## src/rtl/rv32_decode_pkg.sv

```systemverilog
// Shared decode definitions for the RV32IM ID stage: opcodes, immediate-type
// encodings, controller states and the decoded control bundle.
package rv32_decode_pkg;

    localparam logic [6:0] OPC_LUI    = 7'b0110111;
    localparam logic [6:0] OPC_AUIPC  = 7'b0010111;
    localparam logic [6:0] OPC_JAL    = 7'b1101111;
    localparam logic [6:0] OPC_JALR   = 7'b1100111;
    localparam logic [6:0] OPC_BRANCH = 7'b1100011;
    localparam logic [6:0] OPC_LOAD   = 7'b0000011;
    localparam logic [6:0] OPC_STORE  = 7'b0100011;
    localparam logic [6:0] OPC_OPIMM  = 7'b0010011;
    localparam logic [6:0] OPC_OP     = 7'b0110011;
    localparam logic [6:0] OPC_FENCE  = 7'b0001111;
    localparam logic [6:0] OPC_SYSTEM = 7'b1110011;

    localparam logic [6:0] F7_BASE = 7'b0000000;
    localparam logic [6:0] F7_ALT  = 7'b0100000;
    localparam logic [6:0] F7_MDU  = 7'b0000001;

    localparam logic [31:0] NOP_INSTR = 32'h0000_0013;

    typedef enum logic [2:0] {
        IMM_I = 3'b000,
        IMM_S = 3'b001,
        IMM_J = 3'b010,
        IMM_U = 3'b011,
        IMM_B = 3'b100
    } imm_type_e;

    typedef enum logic [1:0] {
        ST_EMPTY  = 2'b00,
        ST_FULL   = 2'b01,
        ST_HAZARD = 2'b10
    } id_state_e;

    typedef struct packed {
        imm_type_e imm_type;
        logic      imm_en;
        logic      reg_write_en;
        logic      mem_read;
        logic      mem_write;
        logic      branch;
        logic      jump;
        logic      mdu_sel;
        logic      rs1_used;
        logic      rs2_used;
        logic      illegal;
    } dec_ctrl_t;

endpackage

```

## src/rtl/rv32_opcode_decoder.sv

```systemverilog
// Combinational RV32IM opcode decoder: instruction fields -> control bundle.
// Illegal-instruction detection is built only with ID_ILLEGAL_TRAP_EN defined.
module rv32_opcode_decoder
    import rv32_decode_pkg::*;
(
    input  logic [6:0] i_opcode,
    input  logic [6:0] i_funct7,
    input  logic [4:0] i_rd,
    output dec_ctrl_t  o_ctrl
);

    always_comb begin
        o_ctrl          = '0;
        o_ctrl.imm_type = IMM_I;
        case (i_opcode)
            OPC_LUI, OPC_AUIPC: begin
                o_ctrl.imm_type     = IMM_U;
                o_ctrl.imm_en       = 1'b1;
                o_ctrl.reg_write_en = 1'b1;
            end
            OPC_JAL: begin
                o_ctrl.imm_type     = IMM_J;
                o_ctrl.imm_en       = 1'b1;
                o_ctrl.reg_write_en = 1'b1;
                o_ctrl.jump         = 1'b1;
            end
            OPC_JALR: begin
                o_ctrl.imm_en       = 1'b1;
                o_ctrl.reg_write_en = 1'b1;
                o_ctrl.jump         = 1'b1;
                o_ctrl.rs1_used     = 1'b1;
            end
            OPC_BRANCH: begin
                o_ctrl.imm_type = IMM_B;
                o_ctrl.branch   = 1'b1;
                o_ctrl.rs1_used = 1'b1;
                o_ctrl.rs2_used = 1'b1;
            end
            OPC_LOAD: begin
                o_ctrl.imm_en       = 1'b1;
                o_ctrl.reg_write_en = 1'b1;
                o_ctrl.mem_read     = 1'b1;
                o_ctrl.rs1_used     = 1'b1;
            end
            OPC_STORE: begin
                o_ctrl.imm_type  = IMM_S;
                o_ctrl.imm_en    = 1'b1;
                o_ctrl.mem_write = 1'b1;
                o_ctrl.rs1_used  = 1'b1;
                o_ctrl.rs2_used  = 1'b1;
            end
            OPC_OPIMM: begin
                o_ctrl.imm_en       = 1'b1;
                o_ctrl.reg_write_en = 1'b1;
                o_ctrl.rs1_used     = 1'b1;
            end
            OPC_OP: begin
                o_ctrl.reg_write_en = 1'b1;
                o_ctrl.rs1_used     = 1'b1;
                o_ctrl.rs2_used     = 1'b1;
                o_ctrl.mdu_sel      = (i_funct7 == F7_MDU);
`ifdef ID_ILLEGAL_TRAP_EN
                o_ctrl.illegal      = !((i_funct7 == F7_BASE) || (i_funct7 == F7_ALT) ||
                                        (i_funct7 == F7_MDU));
`endif
            end
            OPC_FENCE, OPC_SYSTEM: begin
            end
            default: begin
`ifdef ID_ILLEGAL_TRAP_EN
                o_ctrl.illegal = 1'b1;
`endif
            end
        endcase

        if (i_rd == 5'd0) o_ctrl.reg_write_en = 1'b0;

`ifdef ID_ILLEGAL_TRAP_EN
        // A trapping instruction must not leave any architectural side effect.
        if (o_ctrl.illegal) begin
            o_ctrl.reg_write_en = 1'b0;
            o_ctrl.mem_read     = 1'b0;
            o_ctrl.mem_write    = 1'b0;
            o_ctrl.branch       = 1'b0;
            o_ctrl.jump         = 1'b0;
            o_ctrl.mdu_sel      = 1'b0;
        end
`endif
    end

endmodule

```

## src/rtl/id_stage_controller.sv

```systemverilog
// RV32IM decode-stage controller: IF/ID register, load-use hazard bubble,
// fetch/execute handshake, flush and stall counter. Option: ID_ILLEGAL_TRAP_EN.
module id_stage_controller
    import rv32_decode_pkg::*;
#(
    parameter int XLEN        = 32,
    parameter int STALL_CNT_W = 16
) (
    input  logic                   CLK,
    input  logic                   RESET,
    input  logic                   IF_VALID,
    input  logic [31:0]            IF_INSTRUCTION,
    input  logic [XLEN-1:0]        IF_PC,
    output logic                   ID_READY,
    input  logic                   FLUSH,
    input  logic                   EX_READY,
    input  logic                   EX_MEM_READ,
    input  logic [4:0]             EX_RD,
    output logic                   ID_VALID,
    output logic [31:0]            ID_INSTRUCTION,
    output logic [XLEN-1:0]        ID_PC,
    output logic [2:0]             IMMEDIATE_TYPE,
    output logic                   IMM_EN,
    output logic [4:0]             RS1,
    output logic [4:0]             RS2,
    output logic [4:0]             RD,
    output logic                   REG_WRITE_EN,
    output logic                   MEM_READ,
    output logic                   MEM_WRITE,
    output logic                   BRANCH,
    output logic                   JUMP,
    output logic                   MDU_SEL,
    output logic [STALL_CNT_W-1:0] STALL_COUNT,
    output logic                   ILLEGAL
);

    id_state_e              r_state, w_state_nxt;
    logic [31:0]            r_instr;
    logic [XLEN-1:0]        r_pc;
    logic [STALL_CNT_W-1:0] r_stall_cnt;

    dec_ctrl_t w_dec;
    logic      w_entry, w_hazard, w_issue, w_load, w_clear;

    rv32_opcode_decoder u_dec (
        .i_opcode (r_instr[6:0]),
        .i_funct7 (r_instr[31:25]),
        .i_rd     (r_instr[11:7]),
        .o_ctrl   (w_dec)
    );

    assign RS1 = r_instr[19:15];
    assign RS2 = r_instr[24:20];
    assign RD  = r_instr[11:7];

    assign w_entry  = (r_state != ST_EMPTY);
    assign w_hazard = w_entry && EX_MEM_READ && (EX_RD != 5'd0) &&
                      ((w_dec.rs1_used && (RS1 == EX_RD)) ||
                       (w_dec.rs2_used && (RS2 == EX_RD)));
    assign w_issue  = (r_state == ST_FULL) && !w_hazard && EX_READY;

    assign ID_VALID = (r_state == ST_FULL) && !w_hazard;
    assign ID_READY = (r_state == ST_EMPTY) || w_issue;

    // Control flags are masked while empty so a stale register never looks live.
    assign IMMEDIATE_TYPE = w_entry ? w_dec.imm_type : IMM_I;
    assign IMM_EN         = w_entry && w_dec.imm_en;
    assign REG_WRITE_EN   = w_entry && w_dec.reg_write_en;
    assign MEM_READ       = w_entry && w_dec.mem_read;
    assign MEM_WRITE      = w_entry && w_dec.mem_write;
    assign BRANCH         = w_entry && w_dec.branch;
    assign JUMP           = w_entry && w_dec.jump;
    assign MDU_SEL        = w_entry && w_dec.mdu_sel;
    assign ILLEGAL        = w_entry && w_dec.illegal;

    assign ID_INSTRUCTION = r_instr;
    assign ID_PC          = r_pc;
    assign STALL_COUNT    = r_stall_cnt;

    always_comb begin
        w_state_nxt = r_state;
        w_load      = 1'b0;
        w_clear     = 1'b0;
        if (FLUSH) begin
            w_state_nxt = ST_EMPTY;
            w_clear     = 1'b1;
        end else begin
            case (r_state)
                ST_EMPTY: begin
                    if (IF_VALID) begin
                        w_state_nxt = ST_FULL;
                        w_load      = 1'b1;
                    end
                end
                ST_FULL: begin
                    if (w_hazard) begin
                        w_state_nxt = ST_HAZARD;
                    end else if (EX_READY) begin
                        w_state_nxt = IF_VALID ? ST_FULL : ST_EMPTY;
                        w_load      = IF_VALID;
                    end
                end
                ST_HAZARD: w_state_nxt = ST_FULL;
                default:   w_state_nxt = ST_EMPTY;
            endcase
        end
    end

    always_ff @(posedge CLK or posedge RESET) begin
        if (RESET) begin
            r_state <= ST_EMPTY;
            r_instr <= NOP_INSTR;
            r_pc    <= '0;
        end else begin
            r_state <= w_state_nxt;
            if (w_clear) begin
                r_instr <= NOP_INSTR;
                r_pc    <= '0;
            end else if (w_load) begin
                r_instr <= IF_INSTRUCTION;
                r_pc    <= IF_PC;
            end
        end
    end

    // Counts every occupied cycle that does not hand an instruction to EX.
    always_ff @(posedge CLK or posedge RESET) begin
        if (RESET) begin
            r_stall_cnt <= '0;
        end else if (w_entry && !w_issue && (r_stall_cnt != {STALL_CNT_W{1'b1}})) begin
            r_stall_cnt <= r_stall_cnt + 1'b1;
        end
    end

endmodule

```

## config.mk

```make
export PLATFORM = asap7
export DESIGN_NAME = id_stage_controller
export DESIGN_NICKNAME = d
export VERILOG_FILES = /design/src/rtl/rv32_decode_pkg.sv /design/src/rtl/rv32_opcode_decoder.sv /design/src/rtl/id_stage_controller.sv
export SDC_FILE = /design/constraint.sdc
export NUM_CORES = 1
export LEC_CHECK = 0
export BUFFER_PORTS_ARGS = -buffer_cell BUFx2_ASAP7_75t_R
export CORE_MARGIN = 1
export CORE_UTILIZATION = 35
export CORNER = TC
export DETAILED_ROUTE_END_ITERATION = 10
export PLACE_DENSITY_LB_ADDON = 0.25
export SLEW_MARGIN = 10
export SYNTH_ARGS = -nofsm -noshare
export SYNTH_HDL_FRONTEND = slang
export SYNTH_HIERARCHICAL = 1
export SYNTH_MINIMUM_KEEP_SIZE = 0
export SYNTH_SLANG_ARGS = --single-unit
```

## constraint.sdc

```tcl
# times in ps, capacitances in fF
create_clock -name CLK -period 667 [get_ports CLK]
set_clock_uncertainty 20 [all_clocks]
set_input_delay 33.35 -clock CLK [delete_from_list [all_inputs] [get_ports CLK]]
set_output_delay 33.35 -clock CLK [all_outputs]
set_load 2 [all_outputs]
```

==> summary.log, run 1 <==
qor: run_status.outcome complete, no violations
qor: clock_tree.cts_root_buf BUFx4_ASAP7_75t_R
qor: clock_tree.cts_setup_buffers 0
qor: sta.worst_slew_pin_slew 231.6 ps
qor: floorplan.die_area 258.8 sq um
qor: final_layout.fill_cells 1,019
qor: critical_path.timing.critical_path.to_type flop
qor: final_layout.final_net_count 933
qor: hold_path.hold_path_depth 4
qor: route.m3WireLength 796 microns
qor: clock_tree.resize_count_post_cts 0
qor: yosys.yosys.cell_types.count 36
qor: critical_path.crit_required 694 ps
qor: power_and_ir_drop.net-switching-power 0.0001323 W
qor: power_and_ir_drop.cellPowerDensity 3736 nW/um^2
qor: floorplan.die_x 16.09 microns
qor: sta.hold_violations 0
qor: yosys.synth.avg_cell_area 0.1318 sq um
qor: clock_tree.cts_inserted_buffers 9
qor: critical_path.worstPathMaxFanout 60
qor: route.viasPerCell 5.767
qor: place.place.port_buffers 181
qor: power_and_ir_drop.share_clk_of_total_power 25.3%
qor: final_layout.area.growth.synth_to_final 36.58%
qor: yosys.netlist_area 69.47 sq um
qor: power_and_ir_drop.leakage_power_total 72.37 nW
qor: critical_path.worst-endpoint-arrival 503 ps
qor: sta.rsz0062_at_grt false
qor: floorplan.die_h 16.09 microns
qor: floorplan.io_pins 183
qor: clock_tree.cts.sink_count 82
qor: sta.final.min_clock_period 475.4 ps
qor: final_layout.multiInputGateArea 31.08 sq um
qor: sta.worst_slack 191.6 ps
qor: final_layout.final_design_area_no_fill 94.89 sq um
qor: critical_path.cp-start-kind flop
qor: floorplan.placeableCoreArea 193.3 sq um
qor: yosys.synth.ff_latch_count 82
qor: sta.report.final.setup_viol 0
qor: sta.setup-tns-final 0 ps
qor: route.num_vias 5,565
qor: place.dp_slack 202.7 ps
qor: route.wire_per_inst 1.710 microns
qor: route.drt-initial-drc-count 51
qor: clock_tree.clk_latency 65 ps
qor: grt.largest_net_degree_at_the_start_of_global_routing 69
qor: sta.final.period_utilization 71.28%
qor: grt.grt_pass1_vias 5,449
qor: yosys.async_reset_ff_share 100.0%
qor: yosys.ys.flop_type DFFASRHQNx1_ASAP7_75t_R
qor: power_and_ir_drop.vdd.ir_drop.worst 1.294 mV
qor: route.detail_route.first_pass.iterations 2
qor: final_layout.drive_above_1_share 55.27%
qor: critical_path.worstSetupPathType flop to flop
qor: route.routed_wirelength 1650 microns
qor: final_layout.mostFrequentLayoutCells BUFx2_ASAP7_75t_R, INVx1_ASAP7_75t_R, DFFASRHQNx1_ASAP7_75t_R, TIEHIx1_ASAP7_75t_R, AND2x2_ASAP7_75t_R
qor: route.drc 0
qor: floorplan.num_rows 51
qor: sta.max_clock_freq 2.103 GHz
qor: power_and_ir_drop.cellInternalPower 0.0002222 W
qor: sta.report.final.slew_viol_count 0
qor: power_and_ir_drop.switching_share 37.31%
qor: clock_tree.cts_tree done
qor: final_layout.area.sequential 31.08 sq um
qor: route.drtAntennaViolNets 0
qor: clock_tree.cts-root-to-sink-buffers 2
qor: clock_tree.clock_pin_transition_on_the_worst_setup_and_hold_timing_paths 25 ps
qor: place.routabilityCongestion 0.5369
qor: hold_path.hold_class input port to flop
qor: yosys.synthesis.instances 527
qor: final_layout.most_common_cell_after_layout_fill_and_taps_aside BUFx2_ASAP7_75t_R
qor: power_and_ir_drop.pwr-share-comb 35.5%
qor: route.dr_wl_m4 118 microns
qor: final_layout.antenna_cells_inserted 0
qor: critical_path.rr_worst_depth 10
qor: run.max_cap_viol_count 0
qor: floorplan.initial_core_util 35.94%
qor: clock_tree.ctsHoldBuffers 74
qor: place.dpl.hpwl 1210 microns
qor: grt.global_route.overflow_total 0
qor: clock_tree.htree_levels 3
qor: grt.grt_pass1_wl 2624 microns
qor: sta.max_slew_margin 27.63%
qor: yosys.yosysSeqAreaShare 44.74%
qor: yosys.synth_warnings 33
qor: grt.groute.usage.overall 7.731%
qor: route.route.layer.m2.wl 654 microns
qor: place.post_dp_cell_area 86.24 sq um
qor: power_and_ir_drop.sequentialPowerShare 39.2%
-- synth_stat cells (2+ instances only) --
cell type,n,area (sq um)
OA211x2_ASAP7_75t_R,5,0.5832
OR4x1_ASAP7_75t_R,6,0.6124
AO32x1_ASAP7_75t_R,2,0.2333
BUFx3_ASAP7_75t_R,5,0.4374
OR3x1_ASAP7_75t_R,6,0.5249
AND3x1_ASAP7_75t_R,10,0.8748
AO21x1_ASAP7_75t_R,2,0.1750
OR5x1_ASAP7_75t_R,4,0.4666
AND4x1_ASAP7_75t_R,10,1.021
NAND2x1_ASAP7_75t_R,5,0.4374
XNOR2x2_ASAP7_75t_R,8,1.283
OA21x2_ASAP7_75t_R,66,6.736
AND2x2_ASAP7_75t_R,82,7.173
BUFx2_ASAP7_75t_R,34,2.479
INVx1_ASAP7_75t_R,88,3.849
AOI21x1_ASAP7_75t_R,8,0.9331
DFFASRHQNx1_ASAP7_75t_R,82,31.08
NOR2x1_ASAP7_75t_R,77,6.736
XOR2x2_ASAP7_75t_R,10,1.604
-- worst paths after layout --
path	from	endpoint	slack (ps)
max reg2reg	ID_INSTRUCTION[2]$_DFFE_PP0P_	ID_INSTRUCTION[26]$_DFFE_PP0P_	192
max	ID_INSTRUCTION[2]$_DFFE_PP0P_	ID_INSTRUCTION[26]$_DFFE_PP0P_	192
min	IF_INSTRUCTION[28]	ID_INSTRUCTION[28]$_DFFE_PP0P_	4
min in group asynchronous	RESET	STALL_COUNT[5]$_DFFE_PP0P_	7
max in group asynchronous	RESET	ID_INSTRUCTION[0]$_DFFE_PP1P_	453
min reg2reg	STALL_COUNT[15]$_DFFE_PP0P_	STALL_COUNT[15]$_DFFE_PP0P_	39
-- per-layer routing --
layer	vias up	share of wire, %	track usage [%]
M4	105	7.2	2.801
M2	2975	40	17.12
M1	2195	-	-
M6	0	0	0
M5	0	4.8	2.798
M3	290	48	15.17
M7	-	0	0
-- stage by stage --
| stage | hold slack (ps) | util (%) | total power [W] | instances |
|---|---|---|---|---|
| after CTS | 0.1383 | 48.25 | 0.0003552 | 943 |
| after global placement | 39.51 | 44.61 | 0.0002582 | 853 |
| after global routing | -0.1397 | 49.08 | 0.0003692 | 965 |
| after floorplan | 21.48 | - | 0.0002263 | 608 |
| after detailed placement | 40.11 | 44.61 | 0.0002592 | 853 |
| final | 3.544 | 49.08 | 0.0003545 | 965 |
-- flip-flops by register name, summed over array words and instances (netlist names) --
| name | count |
|---|---|
| STALL_COUNT | 16 |
| r_state | 2 |
| ID_INSTRUCTION | 32 |
| ID_PC | 32 |
-- area by class of cell --
cell class,instances,share of cell area (%)
tap,102,3.135
sequential,82,32.76
multi-input combinational,313,32.76
tie,83,3.826
inverter,89,4.164
clock buffer,11,1.260
timing repair buffer,280,21.62
clock inverter,5,0.4763
-- cell families (layout without fill, tap and decap cells) --
group / after synthesis / count (layout) / synth area share (%)
AO/OA/AOI/OAI: 87 / 87 / 13.28
XOR/XNOR: 19 / 19 / 4.407
buffers and inverters: 130 / 385 / 10.39
flip-flops: 82 / 82 / 44.74
other: 2 / 83 / 0.1259
AND/OR/NAND/NOR: 207 / 207 / 27.05
-- power by group through the flow --
stage               clock network (W)  registers, W   logic, W
floorplan                           0      0.000140  0.0000863
global placement                    0      0.000142   0.000117
detailed placement                  0      0.000142   0.000117
CTS                         0.0000917      0.000139   0.000125
global route                0.0000966      0.000140   0.000133
finish                      0.0000897      0.000139   0.000126
-- critical path, cell delays in order, from the launching register on --
cell and delay, ps:
DFFASRHQNx1_ASAP7_75t_R 67, INVx1_ASAP7_75t_R 39, INVx1_ASAP7_75t_R 21, AND3x1_ASAP7_75t_R 28
OA211x2_ASAP7_75t_R 43, AND2x2_ASAP7_75t_R 23, AOI22x1_ASAP7_75t_R 15, OA211x2_ASAP7_75t_R 33
BUFx3_ASAP7_75t_R 74, AND2x2_ASAP7_75t_R 45, OA21x2_ASAP7_75t_R 22
No activity file was read; power rests on OpenSTA's default activity.
==> inputs of run 2 (changes only) <==
Settings changed: ABC_AREA set to 1.
Clock period 667 ps to 450 ps, I/O delays scaled along.
==> summary.log, run 2 <==
qor: floorplan.initial_core_util 35.31%
qor: route.dr_wl_m4 169 microns
qor: route.wire_per_inst 1.693 microns
qor: sta.rsz0062_at_grt false
qor: clock_tree.clock_pin_transition_on_the_worst_setup_and_hold_timing_paths 31 ps
qor: critical_path.worstSetupPathType flop to flop
qor: grt.global_route.overflow_total 0
qor: clock_tree.cts_tree done
qor: yosys.yosys-top-cells-count OAI21x1_ASAP7_75t_R, INVx1_ASAP7_75t_R, DFFASRHQNx1_ASAP7_75t_R
qor: place.place.port_buffers 181
qor: yosys.synth.avg_cell_area 0.1347 sq um
qor: run.max_cap_viol_count 0
qor: critical_path.max_stage_delay 65 ps
qor: yosys.synth_area_leaders DFFASRHQNx1_ASAP7_75t_R, OAI21x1_ASAP7_75t_R, AND2x2_ASAP7_75t_R, INVx1_ASAP7_75t_R, NAND3x1_ASAP7_75t_R
qor: place.dp_slack -1.050 ps
qor: route.drt-initial-drc-count 97
qor: final_layout.mostFrequentLayoutCells BUFx2_ASAP7_75t_R, OAI21x1_ASAP7_75t_R, INVx1_ASAP7_75t_R, DFFASRHQNx1_ASAP7_75t_R, TIEHIx1_ASAP7_75t_R
qor: route.detail_route.first_pass.iterations 3
qor: floorplan.die_h 17.48 microns
qor: yosys.async_reset_ff_share 100.0%
qor: place.dpl.hpwl 1363 microns
qor: final_layout.fill_cells 1,351
qor: yosys.synth.ff_latch_count 82
qor: critical_path.critPathSlowestCell DFFASRHQNx1_ASAP7_75t_R
qor: clock_tree.htree_levels 3
qor: clock_tree.cts-root-to-sink-buffers 2
qor: final_layout.final_design_area_no_fill 118.0 sq um
qor: sta.max_clock_freq 2.300 GHz
qor: route.viasPerCell 5.873
qor: sta.report.final.setup_viol 0
qor: grt.groute.usage.overall 8.242%
qor: yosys.synthesis.instances 623
qor: power_and_ir_drop.leakage_power_total 89.92 nW
qor: yosys.post-synth-top-area-cell DFFASRHQNx1_ASAP7_75t_R
qor: route.m3WireLength 962 microns
qor: yosys.netlist_area 83.92 sq um
qor: yosys.yosysSeqAreaShare 37.04%
qor: yosys.synth_warnings 33
qor: critical_path.crit_chain INVx1, AND2x4, NAND2x2, OR3x1, NAND2x1, OAI21x1, INVx1, NAND2x1, NOR3x1, OAI21x1, NAND2x2, NOR2x1, OR2x2, BUFx6f, OAI21x1
qor: sta.worst_slew_pin_slew 222.2 ps
qor: final_layout.antenna_cells_inserted 0
qor: sta.final.min_clock_period 434.7 ps
qor: clock_tree.cts_root_buf BUFx4_ASAP7_75t_R
qor: place.post_dp_cell_area 100.1 sq um
qor: final_layout.final_net_count 1,147
qor: critical_path.worst-endpoint-arrival 462 ps
qor: power_and_ir_drop.vdd.ir_drop.worst 2.572 mV
qor: place.routabilityCongestion 0.5460
qor: critical_path.critical-path-top-delay-family simple AND/OR/NAND/NOR gates
qor: power_and_ir_drop.cellPowerDensity 5176 nW/um^2
qor: clock_tree.cts.sink_count 82
qor: route.drtAntennaViolNets 0
qor: yosys.ys.flop_type DFFASRHQNx1_ASAP7_75t_R
qor: power_and_ir_drop.total_power 0.0006110 W
qor: grt.largest_net_degree_at_the_start_of_global_routing 65
qor: sta.hold_slack 2.853 ps
qor: grt.grt_pass1_wl 3249 microns
qor: critical_path.worstPathMaxFanout 25
qor: final_layout.most_common_cell_after_layout_fill_and_taps_aside BUFx2_ASAP7_75t_R
qor: yosys.yosys.cell_types.count 32
qor: grt.grt_pass1_vias 6,823
qor: sta.worst_slack 15.27 ps
qor: clock_tree.clk_latency 67 ps
qor: clock_tree.cts_inserted_buffers 9
qor: floorplan.io_pins 183
qor: route.drc 0
qor: critical_path.timing.critical_path.to_type flop
qor: route.num_vias 6,995
qor: sta.report.final.slew_viol_count 0
qor: critical_path.critical_path_buf_inv_count 3
qor: route.routed_wirelength 2016 microns
qor: hold_path.hold_class input port to flop
qor: floorplan.die_area 305.7 sq um
qor: sta.final.period_utilization 96.61%
qor: sta.hold_violations 0
qor: final_layout.drive_above_1_share 52.00%
qor: final_layout.area.growth.synth_to_final 40.65%
qor: floorplan.num_rows 57
qor: floorplan.die_x 17.48 microns
qor: sta.max_slew_margin 30.57%
qor: critical_path.path_common_cell OAI21x1_ASAP7_75t_R
qor: route.route.layer.m2.wl 776 microns
qor: critical_path.crit_required 477 ps
qor: run_status.outcome complete, no violations
qor: yosys.yosysMostFrequentCell OAI21x1_ASAP7_75t_R
qor: yosys.yosysTopAreaCellShare 37.04%
qor: critical_path.cp-start-kind flop
qor: floorplan.placeableCoreArea 237.7 sq um
run 2: cell types whose count changed after synthesis, moves of 6 or more:
cell	delta
AND3x1_ASAP7_75t_R	-6
AND2x2_ASAP7_75t_R	-7
NAND2x2_ASAP7_75t_R	+14
OAI21x1_ASAP7_75t_R	+151
NOR2x1_ASAP7_75t_R	-41
BUFx12f_ASAP7_75t_R	+6
NAND2x1_ASAP7_75t_R	+26
OA21x2_ASAP7_75t_R	-65
NAND3x1_ASAP7_75t_R	+20
run 2: cell type report:
type / instances / area, sq um / area share, %
clock buffers: 10 / 1.094 / 0.9264
clock inverters: 6 / 0.8019 / 0.6793
inverters: 100 / 4.636 / 3.928
multi-input cells: 385 / 42.47 / 35.98
flip-flops and latches: 82 / 31.08 / 26.33
well taps: 114 / 3.324 / 2.816
tie cells: 83 / 3.630 / 3.076
repair buffers: 411 / 31.00 / 26.26
run 2: path summary, 6_finish.rpt:
path	start	end	slack (ps)	depth (start not counted)
setup / recovery	ID_INSTRUCTION[1]$_DFFE_PP1P_	ID_INSTRUCTION[26]$_DFFE_PP0P_	15	15
hold / removal	IF_INSTRUCTION[6]	ID_INSTRUCTION[6]$_DFFE_PP0P_	3	6
setup reg to reg	ID_INSTRUCTION[1]$_DFFE_PP1P_	ID_INSTRUCTION[26]$_DFFE_PP0P_	15	15
hold reg to reg	ID_PC[10]$_DFFE_PP0P_	ID_PC[10]$_DFFE_PP0P_	34	1
max in group asynchronous	RESET	STALL_COUNT[2]$_DFFE_PP0P_	289	5
min in group asynchronous	RESET	ID_PC[14]$_DFFE_PP0P_	3	4
run 2: logic make-up after synthesis:
kind of cell	share of synthesized area, %
and+or+nand+nor	24.72
xor gates and xnor gates	3.266
DFF	37.04
AOI/OAI and AO/OA	22.60
other	0.1042
buffers and inverters	12.27
run 2: metrics by stage:
stage	setup TNS (ps)	util, %	instances
floorplan	0	-	704
global placement	0	42.13	961
detailed placement	-9.418	42.13	961
CTS	0	49.31	1182
global route	0	49.66	1191
finish	0	49.66	1191
run 2: power by group:
part	leakage [nW]	switching, W	total [W]	internal, W
registers	13.0	0.0000256	0.000207	0.000182
clock network	2.04	0.0000869	0.000139	0.0000516
logic	74.9	0.000144	0.000265	0.000121
run 2: worst reg2reg max path: stages, from the launching register on:
cell and delay, ps:
DFFASRHQNx1_ASAP7_75t_R 65, INVx1_ASAP7_75t_R 18, AND2x4_ASAP7_75t_R 25, NAND2x2_ASAP7_75t_R 13, OR3x1_ASAP7_75t_R 38, NAND2x1_ASAP7_75t_R 18
OAI21x1_ASAP7_75t_R 17, INVx1_ASAP7_75t_R 15, NAND2x1_ASAP7_75t_R 12, NOR3x1_ASAP7_75t_R 15, OAI21x1_ASAP7_75t_R 17, NAND2x2_ASAP7_75t_R 20
NOR2x1_ASAP7_75t_R 22, OR2x2_ASAP7_75t_R 37, BUFx6f_ASAP7_75t_R 33, OAI21x1_ASAP7_75t_R 32
run 2: what timing repair did:
action | 4_1_cts | 5_1_grt
hold buffers | 198 | 1
endpoints found under the hold margin | 137 | 1
pin swaps | 0 | 12
setup buffers | 7 | 9
setup endpoints to repair | 18 | 53
gates resized for setup | 5 | 2
run 2: per-layer routing:
metal	track usage, %	up-vias	share of wire (%)
M1	-	2739	-
M2	18.77	3795	38
M3	15.96	354	48
M4	2.743	107	8.4
M5	3.013	0	5.4
M6	0	0	0
M7	0	-	0
==> inputs of run 3 (changes only) <==
Settings changed: PLACE_DENSITY set to 0.66, PLACE_DENSITY_LB_ADDON 0.25 to unset.
==> summary.log, run 3 (synthesis gave the netlist of run 2 again) <==
qor: grt.largest_net_degree_at_the_start_of_global_routing 66
qor: critical_path.timing.rr.end ID_INSTRUCTION[28]$_DFFE_PP0P_
qor: critical_path.worstPathMaxFanout 64
qor: sta.hold_violations 0
qor: critical_path.rr_worst_depth 15
qor: critical_path.worstSetupPathType flop to flop
qor: route.viasPerCell 5.800
qor: power_and_ir_drop.pwr-share-comb 43.8%
qor: final_layout.final_net_count 1,137
qor: final_layout.area.growth.synth_to_final 39.59%
qor: run.max_cap_viol_count 0
qor: power_and_ir_drop.switching_share 42.39%
qor: critical_path.worst-r2r-setup-slack 12 ps
qor: power_and_ir_drop.sequentialPowerShare 34.5%
qor: power_and_ir_drop.net-switching-power 0.0002549 W
qor: final_layout.drive_above_1_share 51.64%
qor: place.place.port_buffers 181
qor: route.drtAntennaViolNets 0
qor: sta.final.period_utilization 97.32%
qor: sta.report.final.slew_viol_count 0
qor: floorplan.io_pins 183
qor: critical_path.crit_required 489 ps
qor: clock_tree.cts_inserted_buffers 9
qor: sta.worst_slew_pin_slew 244.6 ps
qor: clock_tree.clock_pin_transition_on_the_worst_setup_and_hold_timing_paths 28 ps
qor: clock_tree.cts.sink_count 82
qor: floorplan.placeableCoreArea 237.7 sq um
qor: grt.grt_pass1_vias 6,801
qor: hold_path.hold_class input port to flop
qor: floorplan.num_rows 57
qor: route.drc 0
qor: critical_path.timing.critical_path.to_type flop
qor: critical_path.worst_r2r_startpoint ID_INSTRUCTION[1]$_DFFE_PP1P_
qor: floorplan.die_area 305.7 sq um
qor: run_status.outcome complete, no violations
qor: final_layout.antenna_cells_inserted 0
qor: critical_path.worstSetupStartpoint ID_INSTRUCTION[1]$_DFFE_PP1P_
qor: power_and_ir_drop.share_clk_of_total_power 21.7%
qor: sta.max_slew_margin 23.57%
qor: final_layout.mostFrequentLayoutCells BUFx2_ASAP7_75t_R, OAI21x1_ASAP7_75t_R, INVx1_ASAP7_75t_R, DFFASRHQNx1_ASAP7_75t_R, TIEHIx1_ASAP7_75t_R
qor: critical_path.cp-start-kind flop
qor: place.post_dp_cell_area 100.4 sq um
qor: floorplan.die_h 17.48 microns
qor: final_layout.final_design_area_no_fill 117.2 sq um
qor: sta.report.final.setup_viol 0
qor: clock_tree.htree_levels 3
qor: critical_path.cp-endpoint ID_INSTRUCTION[28]$_DFFE_PP0P_
qor: sta.max_clock_freq 2.283 GHz
qor: clock_tree.cts_tree done
qor: clock_tree.cts_root_buf BUFx4_ASAP7_75t_R
qor: final_layout.multiInputGateArea 42.62 sq um
qor: route.num_vias 6,850
qor: clock_tree.clk_latency 66 ps
qor: power_and_ir_drop.leakage_power_total 88.94 nW
qor: route.wire_per_inst 1.667 microns
qor: place.routabilityCongestion 0.5654
qor: route.drt-initial-drc-count 100
qor: final_layout.post-route-util 49.29%
qor: grt.global_route.overflow_total 0
qor: power_and_ir_drop.vdd.ir_drop.worst 2.931 mV
qor: floorplan.initial_core_util 35.31%
qor: critical_path.worst-endpoint-arrival 477 ps
qor: route.detail_route.first_pass.iterations 4
qor: grt.groute.usage.overall 8.086%
qor: final_layout.most_common_cell_after_layout_fill_and_taps_aside BUFx2_ASAP7_75t_R
qor: power_and_ir_drop.cellPowerDensity 5132 nW/um^2
qor: sta.final.min_clock_period 437.9 ps
qor: sta.rsz0062_at_grt true
qor: place.dpl.hpwl 1378 microns
qor: final_layout.area.sequential 31.08 sq um
qor: route.routed_wirelength 1969 microns
qor: floorplan.die_x 17.48 microns
qor: power_and_ir_drop.cellInternalPower 0.0003463 W
qor: grt.grt_pass1_wl 3209 microns
qor: final_layout.fill_cells 1,252
qor: clock_tree.cts-root-to-sink-buffers 2
run 3: cell types whose count changed in the layout (fill, tap and decap cells not counted), moves of 2 or more:
cell,before,now
BUFx2_ASAP7_75t_R,380,376
BUFx4f_ASAP7_75t_R,0,2
BUFx12f_ASAP7_75t_R,2,0
INVx4_ASAP7_75t_R,1,4
BUFx3_ASAP7_75t_R,25,17
INVx3_ASAP7_75t_R,4,2
run 3: stage by stage:
stage	setup WS (ps)	std cells	hold slack, ps	power [W]	TNS, ps
floorplan	11.37	704	22.77	0.0003931	0
global placement	8.538	962	35.97	0.0004414	0
detailed placement	1.222	962	36.25	0.0004427	0
CTS	0.09970	1175	0.2957	0.0006002	0
global route	-7.511	1181	0.1758	0.0006260	-57.75
finish	12.07	1181	2.720	0.0006013	0
run 3: what timing repair did:
item                                    4_1_cts  5_1_grt
hold endpoints to repair                    115        0
gates resized for setup                       2        8
pin swaps                                     1        7
endpoints found under the setup margin        1       77
hold buffers                                196        0
setup buffers                                 1        6
run 3: worst min path at each step:
stage	start	end	slack (ps)	cells past startpoint
floorplan	IF_INSTRUCTION[10]	ID_INSTRUCTION[10]$_DFFE_PP0P_	23	3
global placement	ID_INSTRUCTION[2]$_DFFE_PP0P_	ID_INSTRUCTION[2]$_DFFE_PP0P_	36	1
detailed placement	ID_PC[10]$_DFFE_PP0P_	ID_PC[10]$_DFFE_PP0P_	36	1
CTS	IF_INSTRUCTION[5]	ID_INSTRUCTION[5]$_DFFE_PP0P_	0.3	6
global route	IF_INSTRUCTION[6]	ID_INSTRUCTION[6]$_DFFE_PP0P_	0.2	6
finish	IF_INSTRUCTION[31]	ID_INSTRUCTION[31]$_DFFE_PP0P_	3	6
run 3: final cells by class:
type	instances	share of cell area (%)
tap	114	2.838
clock inverter	7	0.5601
tie	83	3.099
sequential	82	26.53
multi-input combinational	385	36.38
timing repair buffer	401	25.86
inverter	100	3.945
clock buffer	9	0.7841
run 3: critical path: stages, from the launching register on:
cell                     delay [ps]
DFFASRHQNx1_ASAP7_75t_R          73
INVx2_ASAP7_75t_R                16
AND2x4_ASAP7_75t_R               24
NAND2x2_ASAP7_75t_R              13
OR3x1_ASAP7_75t_R                37
NAND2x1_ASAP7_75t_R              23
OAI21x1_ASAP7_75t_R              18
INVx1_ASAP7_75t_R                14
NAND2x1_ASAP7_75t_R              12
NOR3x1_ASAP7_75t_R               15
OAI21x1_ASAP7_75t_R              18
NAND2x2_ASAP7_75t_R              21
NOR2x1_ASAP7_75t_R               24
BUFx24_ASAP7_75t_R               41
OAI21x1_ASAP7_75t_R              25
OAI21x1_ASAP7_75t_R              17
run 3: power groups by stage:
| stage | clock [W] | combinational (W) | sequential, W |
|---|---|---|---|
| final | 0.000131 | 0.000263 | 0.000208 |
| after global routing | 0.000139 | 0.000278 | 0.000209 |
| after CTS | 0.000133 | 0.000259 | 0.000208 |
| after detailed placement | 0 | 0.000230 | 0.000212 |
| after global placement | 0 | 0.000229 | 0.000212 |
| after floorplan | 0 | 0.000184 | 0.000209 |
run 3: layer usage:
layer | track usage [%] | share of wire (%) | routed length (microns) | up-vias
M1 | - | - | - | 2719
M2 | 18.02 | 39 | 776 | 3672
M3 | 15.93 | 47 | 921 | 367
M4 | 2.846 | 9.1 | 179 | 92
M5 | 2.839 | 4.6 | 90 | 0
M6 | 0 | 0 | 0 | 0
M7 | 0 | 0 | 0 | -
